<file path="config.mk">
export PLATFORM = ihp-sg13g2
export DESIGN_NAME = crc_appender
export DESIGN_NICKNAME = d
export VERILOG_FILES = /design/src/rtl/crc_appender_pkg.sv /design/src/rtl/crc_appender_serial_crc.sv /design/src/rtl/crc_appender.sv
export SDC_FILE = /design/constraint.sdc
export NUM_CORES = 1
export LEC_CHECK = 0
export ABC_AREA = 1
export BUFFER_PORTS_ARGS = -buffer_cell sg13g2_buf_2
export CAP_MARGIN = 20
export CORE_AREA = 20 20 109 112
export CTS_CLUSTER_SIZE = 5
export DETAILED_ROUTE_END_ITERATION = 7
export DIE_AREA = 0 0 129 132
export GPL_ROUTABILITY_DRIVEN = 1
export PLACE_DENSITY = 0.58
export SYNTH_ARGS = -nofsm -noshare
export SYNTH_HDL_FRONTEND = slang
export SYNTH_HIERARCHICAL = 1
export SYNTH_SLANG_ARGS = --single-unit
</file>
<file path="constraint.sdc">
create_clock -name clk -period 2.6 [get_ports clk]
set_input_delay 0.52 -clock clk [delete_from_list [all_inputs] [get_ports clk]]
set_output_delay 0.52 -clock clk [all_outputs]
set_load 0.02 [all_outputs]
</file>
<file path="src/rtl/crc_appender_pkg.sv">
// Shared types and constants for the USB serial CRC appender.
package crc_appender_pkg;

    // Packet type strobe encodings on i_pkt_in
    typedef enum logic [1:0] {
        PKT_NONE   = 2'b00,
        PKT_TOKEN  = 2'b01,
        PKT_HSHAKE = 2'b10,
        PKT_DATA   = 2'b11
    } pkt_type_t;

    // Appender control states
    typedef enum logic [1:0] {
        ST_IDLE,
        ST_PASS,
        ST_CRC,
        ST_DONE
    } state_t;

    // Serial bit counts per packet type (SYNC+PID included)
    localparam logic [6:0] HSHAKE_BITS = 7'd16;
    localparam logic [6:0] TOKEN_BITS  = 7'd27;
    localparam logic [6:0] DATA_BITS   = 7'd80;
    localparam logic [6:0] HDR_BITS    = 7'd16;

    // CRC generators, presets and good-packet residuals
    localparam logic [4:0]  CRC5_POLY      = 5'h05;
    localparam logic [4:0]  CRC5_INIT      = 5'h1F;
    localparam logic [4:0]  CRC5_RESIDUAL  = 5'b01100;
    localparam logic [15:0] CRC16_POLY     = 16'h8005;
    localparam logic [15:0] CRC16_INIT     = 16'hFFFF;
    localparam logic [15:0] CRC16_RESIDUAL = 16'h800D;

    // Number of serial bits the encoder delivers for a packet type
    function automatic logic [6:0] pktLength(input pkt_type_t t);
        case (t)
            PKT_TOKEN:  return TOKEN_BITS;
            PKT_DATA:   return DATA_BITS;
            PKT_HSHAKE: return HSHAKE_BITS;
            default:    return 7'd0;
        endcase
    endfunction

    // Number of CRC bits appended for a packet type
    function automatic logic [6:0] crcWidth(input pkt_type_t t);
        case (t)
            PKT_TOKEN: return 7'd5;
            PKT_DATA:  return 7'd16;
            default:   return 7'd0;
        endcase
    endfunction

endpackage

</file>
<file path="src/rtl/crc_appender_serial_crc.sv">
// Bit-serial CRC register: preset, update with one data bit, or plain shift-out.
module serial_crc
    import crc_appender_pkg::*;
#(
    parameter int           W    = 5,
    parameter logic [W-1:0] POLY = '0,
    parameter logic [W-1:0] INIT = '1
) (
    input  logic         clk,
    input  logic         rst_n,
    input  logic         i_clear,
    input  logic         i_enable,
    input  logic         i_shift,
    input  logic         i_data,
    output logic [W-1:0] o_crc
);

    logic [W-1:0] r_crc;

    // Preset wins over update; shift moves the finished CRC out MSb first
    always_ff @(posedge clk or negedge rst_n) begin
        if (!rst_n) begin
            r_crc <= INIT;
        end else if (i_clear) begin
            r_crc <= INIT;
        end else if (i_enable) begin
            r_crc <= {r_crc[W-2:0], 1'b0} ^ ((i_data ^ r_crc[W-1]) ? POLY : '0);
        end else if (i_shift) begin
            r_crc <= {r_crc[W-2:0], 1'b0};
        end
    end

    assign o_crc = r_crc;

endmodule

</file>
<file path="src/rtl/crc_appender.sv">
// Passes encoder bits through with one cycle of latency and appends the
// complemented USB CRC5/CRC16, then pulses end-of-packet.
module crc_appender
    import crc_appender_pkg::*;
(
    input  logic       clk,
    input  logic       rst_n,
    input  logic [1:0] i_pkt_in,
    input  logic       i_s_in,
    input  logic       i_endr,
    output logic       o_bit_out,
    output logic       o_bit_valid,
    output logic       o_pkt_end,
    output logic       o_frame_err
);

    state_t    r_state;
    pkt_type_t r_pktType;
    logic [6:0] r_count;
    logic       r_endrCheck;
    logic       r_bitOut;
    logic       r_bitValid;
    logic       r_pktEnd;
    logic       r_frameErr;

    state_t    w_nextState;
    pkt_type_t w_nextType;
    logic [6:0] w_nextCount;
    logic       w_nextEndrCheck;
    logic       w_nextBit;
    logic       w_nextValid;
    logic       w_nextEnd;
    logic       w_nextErr;
    logic       w_crcClear;
    logic       w_crc5En;
    logic       w_crc16En;
    logic       w_crc5Shift;
    logic       w_crc16Shift;
    logic [4:0]  w_crc5;
    logic [15:0] w_crc16;
    logic        w_crcMsb;
    logic [6:0]  w_lastBit;
    logic [6:0]  w_width;

    assign w_lastBit = pktLength(r_pktType) - 7'd1;
    assign w_width   = crcWidth(r_pktType);
    assign w_crcMsb  = (r_pktType == PKT_DATA) ? w_crc16[15] : w_crc5[4];

    serial_crc #(.W(5), .POLY(CRC5_POLY), .INIT(CRC5_INIT)) u_crc5 (
        .clk      (clk),
        .rst_n    (rst_n),
        .i_clear  (w_crcClear),
        .i_enable (w_crc5En),
        .i_shift  (w_crc5Shift),
        .i_data   (i_s_in),
        .o_crc    (w_crc5)
    );

    serial_crc #(.W(16), .POLY(CRC16_POLY), .INIT(CRC16_INIT)) u_crc16 (
        .clk      (clk),
        .rst_n    (rst_n),
        .i_clear  (w_crcClear),
        .i_enable (w_crc16En),
        .i_shift  (w_crc16Shift),
        .i_data   (i_s_in),
        .o_crc    (w_crc16)
    );

    // Next-state, counter, CRC control and next output values
    always_comb begin
        w_nextState     = r_state;
        w_nextType      = r_pktType;
        w_nextCount     = r_count;
        w_nextEndrCheck = 1'b0;
        w_nextBit       = 1'b0;
        w_nextValid     = 1'b0;
        w_nextEnd       = 1'b0;
        w_nextErr       = r_endrCheck & ~i_endr;
        w_crcClear      = 1'b0;
        w_crc5En        = 1'b0;
        w_crc16En       = 1'b0;
        w_crc5Shift     = 1'b0;
        w_crc16Shift    = 1'b0;
        case (r_state)
            ST_IDLE: begin
                if (i_pkt_in != PKT_NONE) begin
                    w_nextType  = pkt_type_t'(i_pkt_in);
                    w_nextCount = 7'd0;
                    w_crcClear  = 1'b1;
                    w_nextState = ST_PASS;
                end
            end
            ST_PASS: begin
                w_nextBit   = i_s_in;
                w_nextValid = 1'b1;
                if (i_endr || (i_pkt_in != PKT_NONE)) begin
                    w_nextErr = 1'b1;
                end
                if (r_count >= HDR_BITS) begin
                    w_crc5En  = (r_pktType == PKT_TOKEN);
                    w_crc16En = (r_pktType == PKT_DATA);
                end
                if (r_count == w_lastBit) begin
                    w_nextCount     = 7'd0;
                    w_nextEndrCheck = 1'b1;
                    w_nextState     = (w_width != 7'd0) ? ST_CRC : ST_DONE;
                end else begin
                    w_nextCount = r_count + 7'd1;
                end
            end
            ST_CRC: begin
                w_nextBit    = ~w_crcMsb;
                w_nextValid  = 1'b1;
                w_crc5Shift  = (r_pktType == PKT_TOKEN);
                w_crc16Shift = (r_pktType == PKT_DATA);
                if (i_pkt_in != PKT_NONE) begin
                    w_nextErr = 1'b1;
                end
                if (r_count == (w_width - 7'd1)) begin
                    w_nextCount = 7'd0;
                    w_nextState = ST_DONE;
                end else begin
                    w_nextCount = r_count + 7'd1;
                end
            end
            ST_DONE: begin
                w_nextEnd = 1'b1;
                if (i_pkt_in != PKT_NONE) begin
                    w_nextErr = 1'b1;
                end
                w_nextState = ST_IDLE;
            end
            default: begin
                w_nextState = ST_IDLE;
            end
        endcase
    end

    // State, counter and registered outputs; reset aborts any packet at once
    always_ff @(posedge clk or negedge rst_n) begin
        if (!rst_n) begin
            r_state     <= ST_IDLE;
            r_pktType   <= PKT_NONE;
            r_count     <= 7'd0;
            r_endrCheck <= 1'b0;
            r_bitOut    <= 1'b0;
            r_bitValid  <= 1'b0;
            r_pktEnd    <= 1'b0;
            r_frameErr  <= 1'b0;
        end else begin
            r_state     <= w_nextState;
            r_pktType   <= w_nextType;
            r_count     <= w_nextCount;
            r_endrCheck <= w_nextEndrCheck;
            r_bitOut    <= w_nextBit;
            r_bitValid  <= w_nextValid;
            r_pktEnd    <= w_nextEnd;
            r_frameErr  <= w_nextErr;
        end
    end

    assign o_bit_out   = r_bitOut;
    assign o_bit_valid = r_bitValid;
    assign o_pkt_end   = r_pktEnd;
    assign o_frame_err = r_frameErr;

endmodule

</file>
### Yosys cells after proc, flatten, opt, wreduce, memory -nomap -nowiden

Cells that the tools add are included.

* add/subtract/negate cells: 3
* magnitude comparators: 1
* equal/unequal tests: 11
* muxes and demuxes: 36
* bitwise gates (word level): 7
* reductions and logical operators: 12

Operators by type and width (count)
* 16-bit 2-to-1 mux: 4
* 7-bit case mux with 3 select lines: 2
* 7-bit 2-to-1 mux: 3
* 1-bit 2-to-1 mux: 16
* 16-bit bitwise XOR: 1
* 5-bit 2-to-1 mux: 3
* 7-bit equality test: 2
* 7-bit by 1-bit subtractor with 7-bit output (second input constant): 2
* 5-bit case mux with 2 select lines: 1
* 3-bit nonzero test: 3
* 2-bit equality test (second input constant): 4
* 2-bit case mux with 4 select lines: 1
* 7-bit by 1-bit adder with 7-bit output (second input constant): 1
* 7-bit by 5-bit greater-or-equal comparator with 1-bit output (second input constant): 1
* 7-bit nonzero test: 1
* 2-bit 2-to-1 mux: 3
* 2-bit != test (second input constant): 3
* 5-bit bitwise XOR: 1
* 2-bit by 1-bit equality test with 1-bit output (second input constant): 2
* 1-bit case mux with 2 select lines: 2
* 2-bit AND reduction: 2
* 2-bit OR reduction: 2
* 3-bit 2-to-1 mux: 1
* 3-bit AND reduction: 1
* other kinds (6): 8

* bits in registers: 37
* output and inout port bits: 4

### Longest topological paths before layout

Gate-level depths: netlist of run 1.

* depth after elaboration: 6
* mapped depth: 10
* gate-level depth less buffers: 9

### By module

Netlist of run 1, hierarchy kept.

By module, submodules not included
* crc_appender: instances 1, cells an instance 119, area an instance 1662.0 um2, seq. area each 783.8 um2
* serial_crc (u_crc16): instances 1, cells an instance 77, area an instance 1262.8 um2, seq. area each 783.8 um2
* serial_crc (u_crc5): instances 1, cells an instance 28, area an instance 431.8 um2, seq. area each 244.9 um2

### Worst setup path after synthesis of run 1

No wires, ideal clock.

* path type: input to register
* from: in i_pkt_in[0]
* to: reg u_crc16.r_crc[0], in the netlist u_crc16/o_crc[0]
* setup time: 0.127 ns
* arrival: 1.356 ns
* required time: 2.473 ns
* slack: 1.117 ns
* stages: 9
* cell sequence: nor2_1 > a21oi_2 > inv_4 > nor2_2 > nor3_2 > nor2_2 > buf_4 > nand2_1 > o21ai_1

* longest elaborated chain between the ends: 4

Ends and longest elaborated chain
* from (decl): RTL line crc_appender.sv:8 `input logic [1:0] i_pkt_in,`
* 2-bit nonzero test *: RTL line crc_appender.sv:86 `if (i_pkt_in != PKT_NONE) begin`
* 1-bit 2-to-1 mux *: RTL line crc_appender.sv:86
* 1-bit 2-to-1 mux *: RTL line crc_appender.sv:84 `case (r_state)`
* net w_crcClear: RTL line crc_appender.sv:34 `logic w_crcClear;`
* 3-bit nonzero test (no source line) or 16-bit 2-to-1 mux (tied branches)
* to (signal assigned): RTL line crc_appender_serial_crc.sv:27 `r_crc <= {r_crc[W-2:0], 1'b0} ^ ((i_data ^ r_crc[W-1]) ? POLY : '0);`
* to (signal assigned): RTL line crc_appender_serial_crc.sv:29 `r_crc <= {r_crc[W-2:0], 1'b0};`
* to (decl): RTL line crc_appender_serial_crc.sv:18 `logic [W-1:0] r_crc;`

Mark *: on every way through the listed nets, which the timed path passes. The rest lies on a longest branch.
A chain may end at the register's enable or synchronous reset.

### Worst setup path after layout of run 1

* from: reg r_state[0]
* to: reg u_crc16.r_crc[7], in the netlist u_crc16/o_crc[7]

* longest elaborated chain between the ends: 4

Ends and longest elaborated chain
* from (decl): RTL line crc_appender.sv:17 `state_t r_state;`
* from (signal assigned): RTL line crc_appender.sv:151 `r_state <= w_nextState;`
* 2-bit by 1-bit equality test with 1-bit output *: RTL line crc_appender.sv:84
* 1-bit 2-to-1 mux *: RTL line crc_appender.sv:84
* net w_crc16En: RTL line crc_appender.sv:36 `logic w_crc16En;`
* 16-bit 2-to-1 mux: RTL line crc_appender_serial_crc.sv:26 `end else if (i_enable) begin`
* 16-bit 2-to-1 mux: RTL line crc_appender_serial_crc.sv:24 `end else if (i_clear) begin`

Marked as above.

==> out/qor.csv, run 1 <==
metric,value,unit
status,finished clean,
switching_power,0.141,mW
critPathArrivalTime,1.64,ns
fin_crit,1.54,ns
diodes,0,
grt_max_degree,9,
drc,0,
postRouteAntennaNets,0,
required,2.70,ns
drt_iter0_drc,44,
grt_use_total,0.0451,
hold_buffers,0,
power.density,285,nW/um^2
die_h,132,microns
fin_total_pwr,1.03,mW
syn_nets,228,
routabilityCongestion,0.456,
syn_area,3350,sq um
dp_hpwl,3710,microns
ir_worst_vdd,2.39,mV
p_comb_frac,0.015,
cts_tree,done,
ctsResizeCount,0,
clock_path_buffers,2,
tightest_slew,0.282,ns
critical_path_class,register to register,
final_cell_mix,"50 x nand2_1, 42 x inv_1, 37 x dfrbpq_1",
drt_first_pass_iters,4,
htreeDepth,3,
clock_sinks,37,
clock.fmax,649,MHz
fin_area,3630,sq um
dp_slack,0.836,ns
numPortBuffers,9,
rsz0062_at_grt,false,
viasPerCell,5.68,
numCtsBuffers,9,
die_w,129,microns
drive_gt1_frac,0.147,
setup_ws,1.06,ns
skew,0.00910,ns
crit_fanout,7,
power.leakage,265,nW
wire_per_inst,19.9,microns
tns,0,ns
clockPowerShare,0.252,
yosysWarnings,5,
via_count,1431,
min_path_type,register to register,
grt_pass1_wl,8420,microns
hold_viol_final,0,
timing.hold.ws,0.289,ns
die_area,17000,sq um
dpl_cell_area,3480,sq um
rows,23,
ioPinCount,10,
finalCritPeriodShare,0.592,
coreArea,7720,sq um
swShare,0.137,
clkTransAtPathRegs,0.04,ns
relSlewSlack,0.888,
syn_avg_cell_area,15.1,sq um
wl,5020,microns
setup_violations,0,
cts_root_buf,buf_4,
fin_cells,252,
p_int,0.891,mW
area_growth,8.35,%
syn_inst,222,
cts_setup_buffers,0,
pwr-share-seq,0.733,
layout_commonest_cell,nand2_1,
layout.nets,257,
tap_cells,0,
slew_viol_final,0,
clk_latency,0.23,ns
cap_violations,0,
overflow,0,
dp.cells,240,
drv_fanout,0,
antenna_found_initial,0,
first_global_vias,1473,
critPathCaptureType,register,
worstSetupStartpointType,register,
final_util,0.470,
initial_core_util,0.433,
-- routing by layer --
layer,wire [microns],GRT usage,up-vias
Metal1,-,-,789
Metal2,2480,0.105,622
Metal3,2390,0.0773,18
Metal4,133,0.00107,2
Metal5,6,0,-
-- final cells by class --
cell class	instances	area, sq um
fill	488	4100
sequential	37	1810
multi-input combinational	141	1260
inverter	42	249
timing repair buffer	20	161
clock buffer	9	131
clock inverter	3	16.3
-- power by group through the flow --
stage	Clock [mW]	Combinational [mW]	Sequential, mW
2_1_floorplan	0	0.00206	0.766
3_3_place_gp	0	0.0164	0.765
3_5_place_dp	0	0.0164	0.765
4_1_cts	0.268	0.0165	0.756
5_1_grt	0.294	0.0180	0.755
6_report	0.260	0.0158	0.756
-- sequential cells by signal (all words and copies together), names as in the netlist --
signal / flops
o_frame_err: 1
u_crc5/o_crc: 5
o_bit_out: 1
o_pkt_end: 1
u_crc16/o_crc: 16
r_endrCheck: 1
r_state: 2
r_pktType: 2
o_bit_valid: 1
r_count: 7
-- worst max-delay path, stage by stage (launching register included) --
cell	delay [ns]
dfrbpq_1	0.21
inv_1	0.06
nor2_2	0.15
o21ai_1	0.11
nor3_1	0.25
nor3_2	0.12
inv_1	0.12
buf_1	0.15
buf_1	0.17
o21ai_1	0.08
-- final timing paths --
kind / from / end / slack [ns] / cells past startpoint
max: r_state[0]$_DFFE_PN0P_ / u_crc16/o_crc[7]$_DFFE_PN1P_ / 1.06 / 9
min: u_crc5/o_crc[2]$_DFFE_PN1P_ / u_crc5/o_crc[3]$_DFFE_PN1P_ / 0.29 / 2
max reg2reg: r_state[0]$_DFFE_PN0P_ / u_crc16/o_crc[7]$_DFFE_PN1P_ / 1.06 / 9
min reg2reg: u_crc5/o_crc[2]$_DFFE_PN1P_ / u_crc5/o_crc[3]$_DFFE_PN1P_ / 0.29 / 2
max in group asynchronous: rst_n / r_pktType[1]$_DFFE_PN0P_ / 1.55 / 3
min in group asynchronous: rst_n / u_crc16/o_crc[10]$_DFFE_PN1P_ / 0.49 / 1
(Power assumes the default switching activity.)
==> run 2: changes to the inputs <==
PLACE_DENSITY = 0.6   (was 0.58)
clock period = 1.3 ns   (was 2.6 ns; I/O delays follow)
==> run 2 against run 1 <==
Power rose by 99%. Combinational power rose by 130%. Register-to-register slack got worse by 0.95 ns.
==> out/qor.csv, run 2 (synthesis gave the netlist of run 1 again) <==
metric,value,unit
numCtsBuffers,9,
clk_latency,0.22,ns
crit_start,r_count[5]$_DFFE_PN0P_,
clkTransAtPathRegs,0.04,ns
layout.nets,271,
power.leakage,259,nW
drt_iter0_drc,74,
switching_power,0.271,mW
cts_tree,done,
tap_cells,0,
diodes,0,
drive_gt1_frac,0.177,
initial_core_util,0.433,
dp_slack,0.0640,ns
critPathCaptureType,register,
n_fill_cell,468,
clockPowerShare,0.247,
worstSetupStartpointType,register,
fin_total_pwr,2.06,mW
layout_commonest_cell,nand2_1,
power.density,546,nW/um^2
die_w,129,microns
hold_buffers,0,
drc,0,
coreArea,7720,sq um
slew_viol_final,0,
first_global_vias,1501,
antenna_found_initial,0,
routabilityCongestion,0.456,
die_h,132,microns
largest_reg_flops,16,
viasPerCell,5.36,
finalCritPeriodShare,0.914,
grt_use_total,0.0453,
min_path_type,input port to register,
r2r_slack,0.11,ns
area_growth,12.7,%
clock.fmax,842,MHz
pwr-share-seq,0.735,
setup_violations,0,
postRouteAntennaNets,0,
r2r_cells,8,
via_count,1427,
fin_crit,1.19,ns
clock_sinks,37,
critical_path_class,register to register,
dp_hpwl,3880,microns
rows,23,
wl,5040,microns
reg2reg_to,u_crc16/o_crc[7]$_DFFE_PN1P_,
overflow,0,
r2r_start,r_count[5]$_DFFE_PN0P_,
required,1.39,ns
final_cell_mix,"50 x nand2_1, 41 x inv_1, 36 x dfrbpq_1",
hold_viol_final,0,
ioPinCount,10,
grt_max_degree,9,
cap_violations,0,
clock_path_buffers,2,
die_area,17000,sq um
setup_ws,0.112,ns
drv_fanout,0,
grt_pass1_wl,8420,microns
crit_fanout,6,
critPathArrivalTime,1.28,ns
cts_root_buf,buf_4,
endpoint,u_crc16/o_crc[7]$_DFFE_PN1P_,
multi_input_area,1270,sq um
numPortBuffers,9,
skew,0.00487,ns
drt_first_pass_iters,4,
wire_per_inst,19.0,microns
status,finished clean,
tightest_slew,0.220,ns
register_area,1810,sq um
relSlewSlack,0.912,
htreeDepth,3,
swShare,0.132,
ir_worst_vdd,5.58,mV
p_int,1.79,mW
p_comb_frac,0.018,
## run 2: changes by cell type in the layout (fill, tap and decap cells not counted), sizes merged
cell	delta
buf	+14
## run 2: worst max-delay path, stage by stage (launching register included)
cell	delay, ns
dfrbpq_1	0.21
nor2_2	0.08
inv_1	0.06
o21ai_1	0.15
nor3_2	0.07
nor3_2	0.15
inv_1	0.07
buf_1	0.13
o21ai_1	0.12
## run 2: how the worst min path moves through the flow
stage / from / to / depth (start not counted)
after detailed placement: u_crc16/o_crc[9]$_DFFE_PN1P_ / u_crc16/o_crc[10]$_DFFE_PN1P_ / 2
after CTS: i_pkt_in[0] / r_pktType[0]$_DFFE_PN0P_ / 3
final: i_pkt_in[0] / r_pktType[0]$_DFFE_PN0P_ / 3
after global placement: u_crc16/o_crc[5]$_DFFE_PN1P_ / u_crc16/o_crc[6]$_DFFE_PN1P_ / 2
after global routing: i_pkt_in[0] / r_pktType[0]$_DFFE_PN0P_ / 3
after floorplan: u_crc16/o_crc[11]$_DFFE_PN1P_ / u_crc16/o_crc[12]$_DFFE_PN1P_ / 2
## run 2: stage by stage
stage,util,cells,area [sq um],hold WS (ns),setup TNS (ns)
after global placement,0.463,250,3570,0.273,0
after floorplan,-,222,3350,0.267,0
final,0.489,266,3770,0.215,0
after global routing,0.489,266,3770,0.198,-0.0148
after CTS,0.483,263,3730,0.202,0
after detailed placement,0.464,251,3580,0.275,0
## run 2: routing by layer
layer	vias to the layer above	global-route usage	wire length, microns
Metal5	-	0	0
Metal4	0	0	102
Metal3	15	0.0822	2380
Metal2	599	0.101	2560
Metal1	813	-	-
## run 2: layout make-up
| class | count | area share |
|---|---|---|
| timing repair buffer | 34 | 0.0779 |
| clock inverter | 3 | 0.00433 |
| clock buffer | 9 | 0.0346 |
| inverter | 42 | 0.0664 |
| sequential | 37 | 0.481 |
| multi-input combinational | 141 | 0.336 |
## run 2: timing repair
item,CTS,global route
gates resized for setup,0,6
endpoints found under the setup margin,0,20
setup buffers,0,3
## run 2: power by group through the flow
stage                     logic [mW]  registers [mW]  clock network (mW)
final                         0.0365            1.51               0.508
after global routing          0.0410            1.51               0.576
after CTS                     0.0378            1.51               0.527
after detailed placement      0.0377            1.53                   0
after global placement        0.0372            1.53                   0
after floorplan              0.00410            1.53                   0
==> run 3: changes to the inputs <==
CTS_BUF_LIST = sg13g2_buf_16   (was unset)
GPL_TIMING_DRIVEN = 1   (was unset)
SETUP_SLACK_MARGIN = 0.2   (was unset)
==> run 3 against run 2 <==
First-iteration DRC count increased by 9.5%. Largest power group unchanged. Register-to-register slack improved by 0.03 ns. Count of clock-buffer cells in the layout unchanged. Sequential share of layout area decreased by 6.8 points. Utilization increased by 8.4 points. Largest cell class unchanged.
==> out/qor.csv, run 3 (synthesis gave the netlist of run 1 again) <==
metric,value,unit
status,finished clean,
rows,23,
wl,5780,microns
worstSetupStartpointType,register,
grt_use_total,0.0478,
cap_violations,0,
antenna_found_initial,0,
tap_cells,0,
pwr-share-seq,0.516,
final_util,0.573,
clock_sinks,37,
dp_slack,0.0377,ns
dp.cells,247,
min_path_type,register to register,
fin_crit,1.15,ns
layout_commonest_cell,buf_1,
drv_fanout,0,
hold_viol_final,0,
drive_gt1_frac,0.302,
tns,0,ns
postRouteAntennaNets,0,
clock.fmax,867,MHz
clk_latency,0.16,ns
required,1.32,ns
grt_max_degree,9,
layout.nets,296,
rsz0062_at_grt,true,
swShare,0.139,
drt_iter0_drc,81,
overflow,0,
numPortBuffers,9,
initial_core_util,0.433,
p_int,2.54,mW
grt_pass1_wl,9110,microns
clkTransAtPathRegs,0.02,ns
critPathArrivalTime,1.18,ns
final_cell_mix,"41 x buf_1, 37 x inv_1, 30 x nand2_1, 30 x dfrbpq_1, 27 x o21ai_1",
first_global_vias,1614,
r2r_slack,0.15,ns
coreArea,7720,sq um
ioPinCount,10,
diodes,0,
n_fill_cell,425,
fin_cells,291,
die_h,132,microns
drt_first_pass_iters,4,
switching_power,0.409,mW
htreeDepth,3,
tightest_slew,0.234,ns
clockPowerShare,0.473,
cts_root_buf,buf_16,
drc,0,
setup_ws,0.146,ns
fin_area,4420,sq um
routabilityCongestion,0.456,
relSlewSlack,0.907,
critPathCaptureType,register,
fin_total_pwr,2.95,mW
numCtsBuffers,9,
die_area,17000,sq um
finalCritPeriodShare,0.888,
die_w,129,microns
crit_fanout,7,
p_comb_frac,0.011,
largest_reg_flops,16,
ir_worst_vdd,7.36,mV
via_count,1612,
viasPerCell,5.54,
power.density,667,nW/um^2
setup_violations,0,
critical_path_class,register to register,
dpl_cell_area,3570,sq um
cts_tree,done,
slew_viol_final,0,
clock_path_buffers,2,
dp_hpwl,3860,microns
area_growth,32.2,%
wire_per_inst,19.9,microns
power.leakage,235,nW
timing.hold.ws,0.281,ns
skew,0.00267,ns
run 3: area by class of cell:
class	instances	area [sq um]	share of cell area
Clock buffer	9	408	0.0923
Sequential cell	37	1830	0.413
Clock inverter	3	16.3	0.00369
Multi-Input combinational cell	141	1380	0.312
Timing Repair Buffer	59	533	0.121
Inverter	42	261	0.0591
run 3: power groups by stage:
stage / Sequential [mW] / Combinational, mW / Clock [mW]
final: 1.52 / 0.0328 / 1.40
after floorplan: 1.53 / 0.00430 / 0
after global placement: 1.53 / 0.0336 / 0
after detailed placement: 1.53 / 0.0335 / 0
after global routing: 1.52 / 0.0365 / 1.46
after CTS: 1.52 / 0.0338 / 1.41
run 3: critical path, cell delays in order (launching register included):
cell,delay [ns]
dfrbpq_2,0.20
inv_2,0.04
nor2_2,0.09
o21ai_1,0.11
nor3_2,0.13
nor3_2,0.09
nor2_2,0.16
buf_8,0.13
nand2_2,0.04
o21ai_1,0.04
run 3: metal layers:
metal / routed length, microns / vias to the layer above / track usage
Metal1: - / 866 / -
Metal2: 2960 / 706 / 0.108
Metal3: 2610 / 38 / 0.0852
Metal4: 196 / 2 / 0
Metal5: 12 / - / 0
run 3: what timing repair did:
action | CTS | global route
hold buffers | 0 | 0
pin swaps | 9 | 17
setup endpoints to repair | 28 | 30
setup buffers | 10 | 22
hold endpoints to repair | 0 | 0
gates resized for setup | 25 | 20
run 3: final timing paths:
kind | end | startpoint | cells past startpoint
worst min-delay path | u_crc16/o_crc[12]$_DFFE_PN1P_ | u_crc16/o_crc[11]$_DFFE_PN1P_ | 2
max in group asynchronous | r_count[0]$_DFFE_PN0P_ | rst_n | 2
worst min register to register | u_crc16/o_crc[12]$_DFFE_PN1P_ | u_crc16/o_crc[11]$_DFFE_PN1P_ | 2
min in group asynchronous | u_crc16/o_crc[8]$_DFFE_PN1P_ | rst_n | 1
worst max register to register | u_crc16/o_crc[10]$_DFFE_PN1P_ | r_state[0]$_DFFE_PN0P_ | 9
worst max-delay path | u_crc16/o_crc[10]$_DFFE_PN1P_ | r_state[0]$_DFFE_PN0P_ | 9
